**src/rtl/clock_pkg.sv**
```systemverilog
// Shared types and default timing constants for the alarm controller.
package clock_pkg;

  typedef enum logic [1:0] {
    ST_IDLE    = 2'd0,
    ST_RINGING = 2'd1,
    ST_SNOOZE  = 2'd2
  } alarm_state_t;

  typedef logic [3:0] bcd_t;

  localparam int RING_SECS_DEF   = 60;
  localparam int SNOOZE_SECS_DEF = 300;
  localparam int MAX_SNOOZE_DEF  = 3;

endpackage

```
**src/rtl/alarm_ctrl_push_edge.sv**
```systemverilog
// Two-flop synchronizer for an active-low pushbutton, emitting a one-clk pulse
// on each synchronized press (1 -> 0 transition).
module push_edge (
  input  logic clk,
  input  logic reset,
  input  logic push,
  output logic press
);

  logic sync1;
  logic sync2;
  logic prev;

  // NOTE: sequential state uses non-blocking assignments so every flop samples
  // the pre-edge value of its neighbour, which is what makes a synchronizer chain.
  always_ff @(posedge clk) begin
    if (reset) begin
      sync1 <= 1'b1;
      sync2 <= 1'b1;
      prev  <= 1'b1;
    end else begin
      sync1 <= push;
      sync2 <= sync1;
      prev  <= sync2;
    end
  end

  assign press = prev & ~sync2;

endmodule

```
**src/rtl/alarm_ctrl.sv**
```systemverilog
// Alarm clock controller: triggers on the rising edge of a time/alarm match,
// rings with a gated beep, supports limited snoozes and stop.
module alarm_ctrl
  import clock_pkg::*;
#(
  parameter int RING_SECS   = RING_SECS_DEF,
  parameter int SNOOZE_SECS = SNOOZE_SECS_DEF,
  parameter int MAX_SNOOZE  = MAX_SNOOZE_DEF
) (
  input  logic       clk,
  input  logic       reset,
  input  logic       tick_1hz,
  input  logic [3:0] t_h1,
  input  logic [3:0] t_h0,
  input  logic [3:0] t_m1,
  input  logic [3:0] t_m0,
  input  logic [3:0] s2h1,
  input  logic [3:0] s2h0,
  input  logic [3:0] s2m1,
  input  logic [3:0] s2m0,
  input  logic       switch,
  input  logic       push_snooze,
  input  logic       push_stop,
  output logic       buzzer,
  output logic       ringing,
  output logic       snoozing,
  output logic [1:0] snooze_cnt
);

  localparam int CNT_MAX = (RING_SECS > SNOOZE_SECS) ? RING_SECS : SNOOZE_SECS;
  localparam int CNT_W   = (CNT_MAX > 1) ? $clog2(CNT_MAX) : 1;

  localparam logic [CNT_W-1:0] RING_LAST   = CNT_W'(RING_SECS - 1);
  localparam logic [CNT_W-1:0] SNOOZE_LAST = CNT_W'(SNOOZE_SECS - 1);
  localparam logic [1:0]       SNOOZE_LIM  = 2'(MAX_SNOOZE);

  alarm_state_t     state_q, state_d;
  logic [CNT_W-1:0] sec_q, sec_d;
  logic [1:0]       snz_q, snz_d;
  logic             beep_q, beep_d;
  logic             match, match_q, trigger;
  logic             snooze_press, stop_press;

  push_edge u_snooze (.clk(clk), .reset(reset), .push(push_snooze), .press(snooze_press));
  push_edge u_stop   (.clk(clk), .reset(reset), .push(push_stop),   .press(stop_press));

  assign match   = (t_h1 == s2h1) && (t_h0 == s2h0) && (t_m1 == s2m1) && (t_m0 == s2m0);
  assign trigger = match & ~match_q & switch;

  // NOTE: every signal driven here gets a default first, so no path leaves one
  // unassigned and no latch is inferred.
  always_comb begin
    state_d = state_q;
    sec_d   = sec_q;
    snz_d   = snz_q;
    beep_d  = beep_q;
    if (!switch) begin
      state_d = ST_IDLE;
      sec_d   = '0;
      snz_d   = '0;
      beep_d  = 1'b0;
    end else begin
      unique case (state_q)
        ST_IDLE: begin
          if (trigger) begin
            state_d = ST_RINGING;
            sec_d   = '0;
            snz_d   = '0;
            beep_d  = 1'b0;
          end
        end
        ST_RINGING: begin
          if (stop_press) begin
            state_d = ST_IDLE;
            sec_d   = '0;
            snz_d   = '0;
          end else if (snooze_press && (snz_q < SNOOZE_LIM)) begin
            state_d = ST_SNOOZE;
            sec_d   = '0;
            snz_d   = snz_q + 2'd1;
          end else if (tick_1hz) begin
            beep_d = ~beep_q;
            if (sec_q == RING_LAST) begin
              state_d = ST_IDLE;
              sec_d   = '0;
            end else begin
              sec_d = sec_q + 1'b1;
            end
          end
        end
        ST_SNOOZE: begin
          if (stop_press) begin
            state_d = ST_IDLE;
            sec_d   = '0;
            snz_d   = '0;
          end else if (tick_1hz) begin
            if (sec_q == SNOOZE_LAST) begin
              state_d = ST_RINGING;
              sec_d   = '0;
              beep_d  = 1'b0;
            end else begin
              sec_d = sec_q + 1'b1;
            end
          end
        end
        default: begin
          state_d = ST_IDLE;
          sec_d   = '0;
          snz_d   = '0;
          beep_d  = 1'b0;
        end
      endcase
    end
  end

  always_ff @(posedge clk) begin
    if (reset) begin
      state_q <= ST_IDLE;
      sec_q   <= '0;
      snz_q   <= '0;
      beep_q  <= 1'b0;
      match_q <= 1'b0;
    end else begin
      state_q <= state_d;
      sec_q   <= sec_d;
      snz_q   <= snz_d;
      beep_q  <= beep_d;
      match_q <= match;
    end
  end

  // Outputs decode registered state only, so they change one clk after the cause.
  assign ringing    = (state_q == ST_RINGING);
  assign snoozing   = (state_q == ST_SNOOZE);
  assign buzzer     = ringing & ~beep_q;
  assign snooze_cnt = snz_q;

endmodule

```
**config.mk**
```make
export PLATFORM = ihp-sg13g2
export DESIGN_NAME = alarm_ctrl
export DESIGN_NICKNAME = d
export VERILOG_FILES = /design/src/rtl/clock_pkg.sv /design/src/rtl/alarm_ctrl_push_edge.sv /design/src/rtl/alarm_ctrl.sv
export SDC_FILE = /design/constraint.sdc
export NUM_CORES = 1
export LEC_CHECK = 0
export BUFFER_PORTS_ARGS = -buffer_cell sg13g2_buf_2
export CORE_MARGIN = 18
export CORE_UTILIZATION = 38
export CTS_BUF_LIST = sg13g2_buf_16
export CTS_CLUSTER_DIAMETER = 30
export DETAILED_ROUTE_END_ITERATION = 12
export GPL_TIMING_DRIVEN = 1
export PLACE_DENSITY = 0.58
export SETUP_SLACK_MARGIN = 0.3
export SYNTH_ARGS = -nofsm -noshare
export SYNTH_HDL_FRONTEND = slang
export SYNTH_SLANG_ARGS = --single-unit
```
**constraint.sdc**
```tcl
create_clock -name clk -period 2.92 [get_ports clk]
set_input_delay 0.438 -clock clk [delete_from_list [all_inputs] [get_ports clk]]
set_output_delay 0.438 -clock clk [all_outputs]
set_load 0.005 [all_outputs]
```
==> results.txt, run 1 <==
The die covers 0.0138 mm². The required arrival time at the worst endpoint was 2.92 ns. The final instance count without filler cells is 239.

For the number of buffers between clock root and the deepest sink, the log shows 2. The share of the cycle needed by the critical path after routing is 0.568. The path class of the tightest hold or removal check is flop to flop.

Dividing the detail-routed wire length by the instance count gives 21.6 µm. The logs give 4.19 mm for the post-DP HPWL and 4 for the iteration count of the initial detailed-routing pass. The tools report the total count of max-transition violations in the final report as 0. The transition time of the tightest slew-check pin works out to 0.426 ns.

After technology mapping, the gate count stands at 168. Via count of the first global-routing pass: 1371. For the max-fanout violation count, the log shows 0.

The count of antenna diodes in the layout is 0. Among all flip-flop cells after synthesis, the most frequent one is sg13g2_dfrbpq_1. Walking the worst path, the cells encountered are buf_2 > xnor2_1 > nand4_1 > nor4_2 > o21ai_1 > buf_1 > or4_1 > a21oi_1. The tools report the maximum number of pins on one net before global-route repair as 9. For the via count, the log shows 1276. The synthesized area per cell is 15.0 µm². The final RePlAce weighted congestion came out at 0.528.

The area growth from synthesis to final layout was 30.5%; the setup TNS after final layout was 0 ns. The residual DRC count was 0; the largest fanout of any net on the critical path was 8. The routed design has 5.16 mm of wire. The detailed router finished its first iteration with 70 violations. In the synthesized netlist, the cells that appear most often are sg13g2_dfrbpq_1, sg13g2_o21ai_1, sg13g2_xnor2_1. Setup violations remaining at the end of the flow were counted as 0. VDD sags by at most 1.88 mV. The normalized max-slew margin was 0.830; the worst hold slack was 0.279 ns. Max-cap violation count: 0. The post-cts resize count was 0; the H-tree depth was 2.

The sequential element share of the synthesized area came out at 0.409. The utilization of the core after routing is 0.513. Based on the critical path, the design can be clocked at up to 602 MHz. For the count of boundary I/O pins, the log shows 43. Setup repair after global routing left no endpoint under its margin. Counting every sink on the clock net gives 21. For this run the aggregate overflow at the end of global routing stands at 0. The run gives 0.210 µW as the static power due to leakage. STA classifies the critical path startpoint as a primary input.

After layout, the minimum clock period comes to 1.66 ns. The first global-routing pass estimated 8.37 mm of wire. The floorplan die height was 117 µm. The vias per cell came out at 5.34.

After synthesis the netlist holds a flip-flop and latch count of 21. In this run, post-CTS hold repair placed 0 buffers. TritonCTS built the clock tree.

The slowest stage of the critical path belongs to the cell sg13g2_or4_1. After clock tree synthesis, the clock-pin slew on the worst setup and hold paths is 0.02 ns. Across the routed clock network, the largest skew measured is 0.00193 ns.

Dividing total power by cell area gives a power density of 237 mW/mm². Summing every instance area after synthesis gives 0.00251 mm². The standard cell core area is 0.00640 mm², and the area fraction of the dominant cell type after synthesis is 0.409. The most frequent cell after synthesis is sg13g2_dfrbpq_1.

After the last flow step, the layout net total stands at 276. Cell chosen for the clock root: sg13g2_buf_16. In this run the core area contains 21 standard-cell rows. The highest cell delay on the worst timing path is 0.23 ns, and the cell count after placement is 231. The tools report the number of antenna-violating nets in the routed design as 0. The fraction of layout cells with a size suffix above 1 is 0.209.

In the post-synthesis netlist, the biggest area contributors are sg13g2_dfrbpq_1, sg13g2_xnor2_1, sg13g2_o21ai_1. The final-report hold violation count is 0, and the die width is 117 µm. Critical path capture point type: a flop. The initial cell density of the core was 0.393; the buffers inserted during post-CTS setup optimization was 0. Data on the critical path arrives at its endpoint at 1.66 ns. Insertion delay to the later sink of the worst-skew pair: 0.13 ns. The setup path with the least slack is of type primary input to flop. For the initial antenna violation count, the log shows 0. The biggest area contributor in the post-synthesis netlist is sg13g2_dfrbpq_1. The tools report the number of tap cells inserted as 0. The number of clock buffers added by TritonCTS is 5. Port buffering added 42 buffers. Counting distinct cell types in the post-synthesis netlist gives 30.

Number of warnings reported in the yosys synthesis log: 1. The run finished with clean final reports. Total global-route track usage: 0.0540.
worst paths after layout:
path | from | to | slack [ns] | cells after the start
max | t_h0[2] | sec_q[6] | 1.26 | 8
min | u_stop.sync1 | u_stop.sync2 | 0.28 | 1
max reg2reg | snooze_cnt[0] | sec_q[7] | 1.41 | 7
min reg2reg | u_stop.sync1 | u_stop.sync2 | 0.28 | 1
critical path, delay by kind of cell:
| kind | cells | cell delay [ns] |
|---|---|---|
| buffers and inverters | 2 | 0.25 |
| XOR/XNOR | 1 | 0.09 |
| AND/OR/NAND/NOR | 3 | 0.59 |
| AO/OA/AOI/OAI | 2 | 0.30 |
power breakdown:
| part | switching (µW) | internal [µW] |
|---|---|---|
| Clock | 95.0 | 252 |
| Combinational | 19.8 | 23.8 |
| Sequential | 0.808 | 385 |
| Total | 116 | 661 |
registers in the layout (all words and copies together), names as in the netlist:
register and count:
sec_q 9, snooze_cnt 2, state_q 2, beep_q 1, match_q 1, u_snooze.prev 1
u_snooze.sync1 1, u_snooze.sync2 1, u_stop.prev 1, u_stop.sync1 1, u_stop.sync2 1
per-stage QoR:
stage | instance area [µm²] | total power, µW | setup WS [ns]
4_1_cts | 3280 | 785 | 1.24
3_3_place_gp | 3040 | 430 | 1.17
3_5_place_dp | 3040 | 432 | 1.11
6_report | 3280 | 777 | 1.26
5_1_grt | 3280 | 799 | 1.11
2_1_floorplan | 2660 | 408 | 1.48
placed cells by master, fill, tap and decap left out:
master / instances
sg13g2_nor2_1: 6
sg13g2_a21oi_2: 1
sg13g2_nor3_1: 4
sg13g2_o21ai_1: 17
sg13g2_a22oi_1: 4
sg13g2_or3_1: 2
sg13g2_and4_1: 1
sg13g2_buf_1: 4
sg13g2_mux2_1: 1
sg13g2_nor2_2: 1
sg13g2_a21o_1: 2
sg13g2_nor2b_1: 8
sg13g2_and2_1: 4
sg13g2_nor4_2: 1
sg13g2_inv_1: 11
sg13g2_or2_1: 9
sg13g2_a221oi_1: 1
sg13g2_tiehi: 21
sg13g2_buf_2: 42
sg13g2_and3_1: 1
sg13g2_nand2b_1: 8
sg13g2_nand2_1: 14
sg13g2_nand4_1: 4
sg13g2_nand3_1: 3
sg13g2_nand3b_1: 5
sg13g2_a21oi_1: 15
sg13g2_buf_16: 5
sg13g2_dfrbpq_1: 21
sg13g2_xnor2_1: 16
sg13g2_or4_1: 7
cells by family (layout without fill, tap and decap cells):
family,count (synthesis),in the layout,share of synthesized area
AO/OA/AOI/OAI,40,40,0.154
XOR/XNOR,16,16,0.0924
buffers and inverters,11,62,0.0296
flip-flops,21,21,0.409
multiplexers,1,1,0.00722
other,1,21,0.00289
AND/OR/NAND/NOR,78,78,0.304
routing by layer:
| metal | vias to the layer above | GRT usage | wire length (µm) |
|---|---|---|---|
| Metal1 | 726 | - | - |
| Metal2 | 538 | 0.144 | 3010 |
| Metal3 | 12 | 0.0805 | 2080 |
| Metal4 | 0 | 0 | 72 |
| Metal5 | - | 0 | 0 |
final cells by class:
class	instances	area (µm²)
multi-input cells	135	1400
tie cells	21	152
inverters	8	43.5
clock buffers	5	227
flip-flops and latches	21	1030
repair buffers	46	410
fillers	385	3120
clock inverters	3	16.3
(Power assumes the default switching activity.)
==> inputs of run 2 (changes only) <==
--- a/config.mk
+++ b/config.mk
@@ -5,14 +5,16 @@
 export SDC_FILE = /design/constraint.sdc
 export NUM_CORES = 1
 export LEC_CHECK = 0
+export ABC_AREA = 1
 export BUFFER_PORTS_ARGS = -buffer_cell sg13g2_buf_2
+export CORE_ASPECT_RATIO = 1.75
 export CORE_MARGIN = 18
 export CORE_UTILIZATION = 38
 export CTS_BUF_LIST = sg13g2_buf_16
 export CTS_CLUSTER_DIAMETER = 30
 export DETAILED_ROUTE_END_ITERATION = 12
 export GPL_TIMING_DRIVEN = 1
-export PLACE_DENSITY = 0.58
+export PLACE_DENSITY = 0.6
 export SETUP_SLACK_MARGIN = 0.3
 export SYNTH_ARGS = -nofsm -noshare
 export SYNTH_HDL_FRONTEND = slang
==> constraint.sdc (replaced) <==
create_clock -name clk -period 1.52 [get_ports clk]
set_input_delay 0.228 -clock clk [delete_from_list [all_inputs] [get_ports clk]]
set_output_delay 0.228 -clock clk [all_outputs]
set_load 0.005 [all_outputs]
==> run 2 against run 1 <==
Final cell count rose by 18%. Synthesized area increased by 1.7%. Worst hold slack worse by 0.040 ns. Sequential share of layout area decreased by 2.1 points. Highest routed layer unchanged. Largest power group unchanged. Critical path depth unchanged. Count of clock-buffer cells in the layout did not move. Via count grew 6.8%. Clock skew is essentially flat. Setup slack got worse by 0.88 ns. Power grew 93%. Register-to-register slack worse by 1.0 ns.
==> results.txt, run 2 <==
The run finished with clean final reports. Power comes to 1500 µW. Once layout is complete, the cells apart from fillers number 282. The total global-route track usage was 0.0519; the die width was 98 µm.

In the synthesized netlist the dominant register cell turns out to be sg13g2_dfrbpq_1. For this run, the post-layout net count is 319. The repair_antennas step left the layout with diodes totalling 0. The startpoint identified for the worst register-to-register timing path is sec_q[1].

The final routed wire length divided by cell count was 18.2 µm; the overall routed net length was 5.14 mm. The standard cell core area came out at 0.00650 mm². The number of antenna-violating nets in the routed design is 0. For the floorplan row count, the log shows 28. In the layout the commonest cells are sg13g2_buf_2, sg13g2_nand2_1, sg13g2_inv_1. The final-report hold violation count was 0; the area fraction of the dominant cell type after synthesis was 0.402. The tools report the iteration count of the initial detailed-routing pass as 4. TritonCTS built the clock tree. The die covers 0.0142 mm².

The count of boundary I/O pins is 43, and the clock transition time at the flip-flop clock pins of the worst setup and hold paths is 0.02 ns. The critical path start-end classification was flop to flop. The critical path capture point type was a flop. The number of buffers inserted by hold repair at cts is 0. Setup repair after global routing could not meet its margin everywhere. The worst-case IR drop observed on VDD is 4.06 mV. In the post-synthesis netlist, the cell with the most instances is sg13g2_nand2_1. After synthesis, the mean cell area works out to 13.4 µm². The first global-routing pass estimated 7.80 mm of wire. For the normalized max-slew margin, the log shows 0.943. Ranked by instance count, the synthesized netlist is headed by sg13g2_nand2_1, sg13g2_nor2_1, sg13g2_dfrbpq_1. Worst setup margin: 0.378 ns. In this run, the number of DRC markers left after iteration 0 of detailed routing was 106.

The routing usage on Metal3 was 0.0757. Origin of the worst setup path: sec_q[1]. Max-cap violations in this run came to 0. The power per unit of standard cell area was 424 mW/mm². Prior to clock tree synthesis, the placed netlist has a worst setup slack of 0.172 ns.

The Metal2 track demand over resource in global routing is 0.139, and the fraction of layout cells with a size suffix above 1 is 0.298. The number of distinct standard cells referenced by the synthesized netlist came out at 23. The static power due to leakage is 0.198 µW.

Data arrives at the worst endpoint at 1.16 ns. After detailed routing, the number of vias per cell comes to 4.83. The final count of negative-setup-slack endpoints was 0; the number of warnings reported in the yosys synthesis log was 1.

Synthesis handed over a netlist of 191 instances. The max-fanout violation count came out at 0. The startpoint identified for the worst hold timing path is reset.

Once placement completed, the tool counted placed cells totaling 256. The tree is rooted in a sg13g2_buf_16. The detailed router placed 1363 vias in this run.

The clock drives 21 sinks. The peak clock frequency supported by timing came out at 876 MHz. Compared with the post-synthesis result, the final layout area differs by 38.3%. For this run, design rule violations remaining after detail routing come to 0. The die is 145 µm tall. The required arrival time at the worst endpoint was 1.54 ns. The worst path in the final design needs a cycle of 1.14 ns, including I/O delays and setup. Clock latency on the worst-skew pair, taken at its later pin, is 0.13 ns. STA classifies the critical path startpoint as a flop. The via count of the first global-routing pass was 1329; the post-synthesis sequential element count was 21. In this run, CTS created clock tree buffers numbering 5. Along the worst path, the maximum fanout reaches 6. CTS built an H-tree with a depth of 2.

The clock skew after layout is 0.00234 ns, and the number of flip-flops under the largest register name is 9. The count of buffers added on input and output ports is 42. Initial antenna violation count: 0.

The worst hold path class was primary input to flop. The number of tap cells inserted came out at 0. The run gives 0 as the Metal4 track demand over resource. Metal2 is the most crowded layer. The global-route congestion overflow total was 0; the total count of max-transition violations in the final report was 0. The transition time of the tightest slew-check pin was 0.143 ns; the post-synthesis instance area was 0.00256 mm². Entering global routing, the biggest net connects 9 pins.

Once detailed placement completed, the half-perimeter wirelength came to 4.09 mm. The share of the cycle needed by the critical path after routing works out to 0.751. The largest total area in the synthesized netlist belongs to sg13g2_dfrbpq_1.

By area the synthesized netlist is led by sg13g2_dfrbpq_1, sg13g2_nand2_1, sg13g2_xnor2_1. More flip-flops sit in one register than any other, and that register is sec_q. The logs give 0.393 for the initial cell density of the core and 0.560 for the final RePlAce weighted congestion.

The tools report the setup TNS after final layout as 0 ns. The sequential element share of the synthesized area is 0.402. For the number of buffers between clock root and the deepest sink, the log shows 2. Commonest non-fill, non-tap cell in the layout: sg13g2_buf_2.
-- run 2: cell count changes after synthesis, sizes merged, moves of 7 or more --
cell,previous run,this run
nor2,7,33
or2,9,0
o21ai,17,7
nand3,3,10
or4,7,0
nand2,14,43
inv,8,21
-- run 2: final timing paths --
kind	endpoint	slack [ns]	cells after the start
max	state_q[1]	0.38	8
min	match_q	0.24	2
min reg2reg	u_stop.sync2	0.27	1
max reg2reg	state_q[1]	0.38	8
-- run 2: kinds of logic (layout without fill, tap and decap cells) --
group	Yosys count	in the layout	synth area share
AO/OA/AOI/OAI	18	18	0.0660
buffers and inverters	23	94	0.0660
AND/OR/NAND/NOR	109	109	0.355
XOR/XNOR	19	19	0.108
other	1	21	0.00284
flip-flops	21	21	0.402
-- run 2: power by group --
part,total [µW],internal (µW),switching (µW)
clock network,670,485,185
logic,87.2,47.9,39.3
registers,740,740,0.730
total,1500,1270,225
-- run 2: area by class of cell --
class	instances	area, µm²
inverter	21	122
clock buffer	5	227
timing repair buffer	65	568
tie	21	152
sequential	21	1030
fill	408	2970
clock inverter	3	16.3
multi-input combinational	146	1420
-- run 2: through the flow --
step | instance area (µm²) | utilization | hold WS [ns]
floorplan | 2700 | - | 0.253
global placement | 3070 | 0.472 | 0.262
detailed placement | 3070 | 0.472 | 0.261
CTS | 3320 | 0.510 | 0.226
global route | 3530 | 0.544 | 0.236
finish | 3530 | 0.544 | 0.239
-- run 2: routing by layer --
layer | part of all wire | wire length [µm]
Metal5 | 0 | 0
Metal4 | 0.039 | 198
Metal3 | 0.40 | 2050
Metal2 | 0.56 | 2890
-- run 2: worst max-delay path, stage by stage (launching register included) --
cell	delay, ns
sg13g2_dfrbpq_1	0.20
sg13g2_nand2_2	0.09
sg13g2_nor3_2	0.11
sg13g2_nand3_1	0.16
sg13g2_a21oi_2	0.17
sg13g2_buf_1	0.11
sg13g2_nand4_1	0.11
sg13g2_nand2_1	0.06
sg13g2_nor2b_1	0.03
-- run 2: what timing repair did --
| action | in CTS | in global routing |
|---|---|---|
| setup endpoints to repair | 2 | 11 |
| setup buffers | 0 | 18 |
| resized for setup | 1 | 22 |
| pin swaps | 0 | 19 |
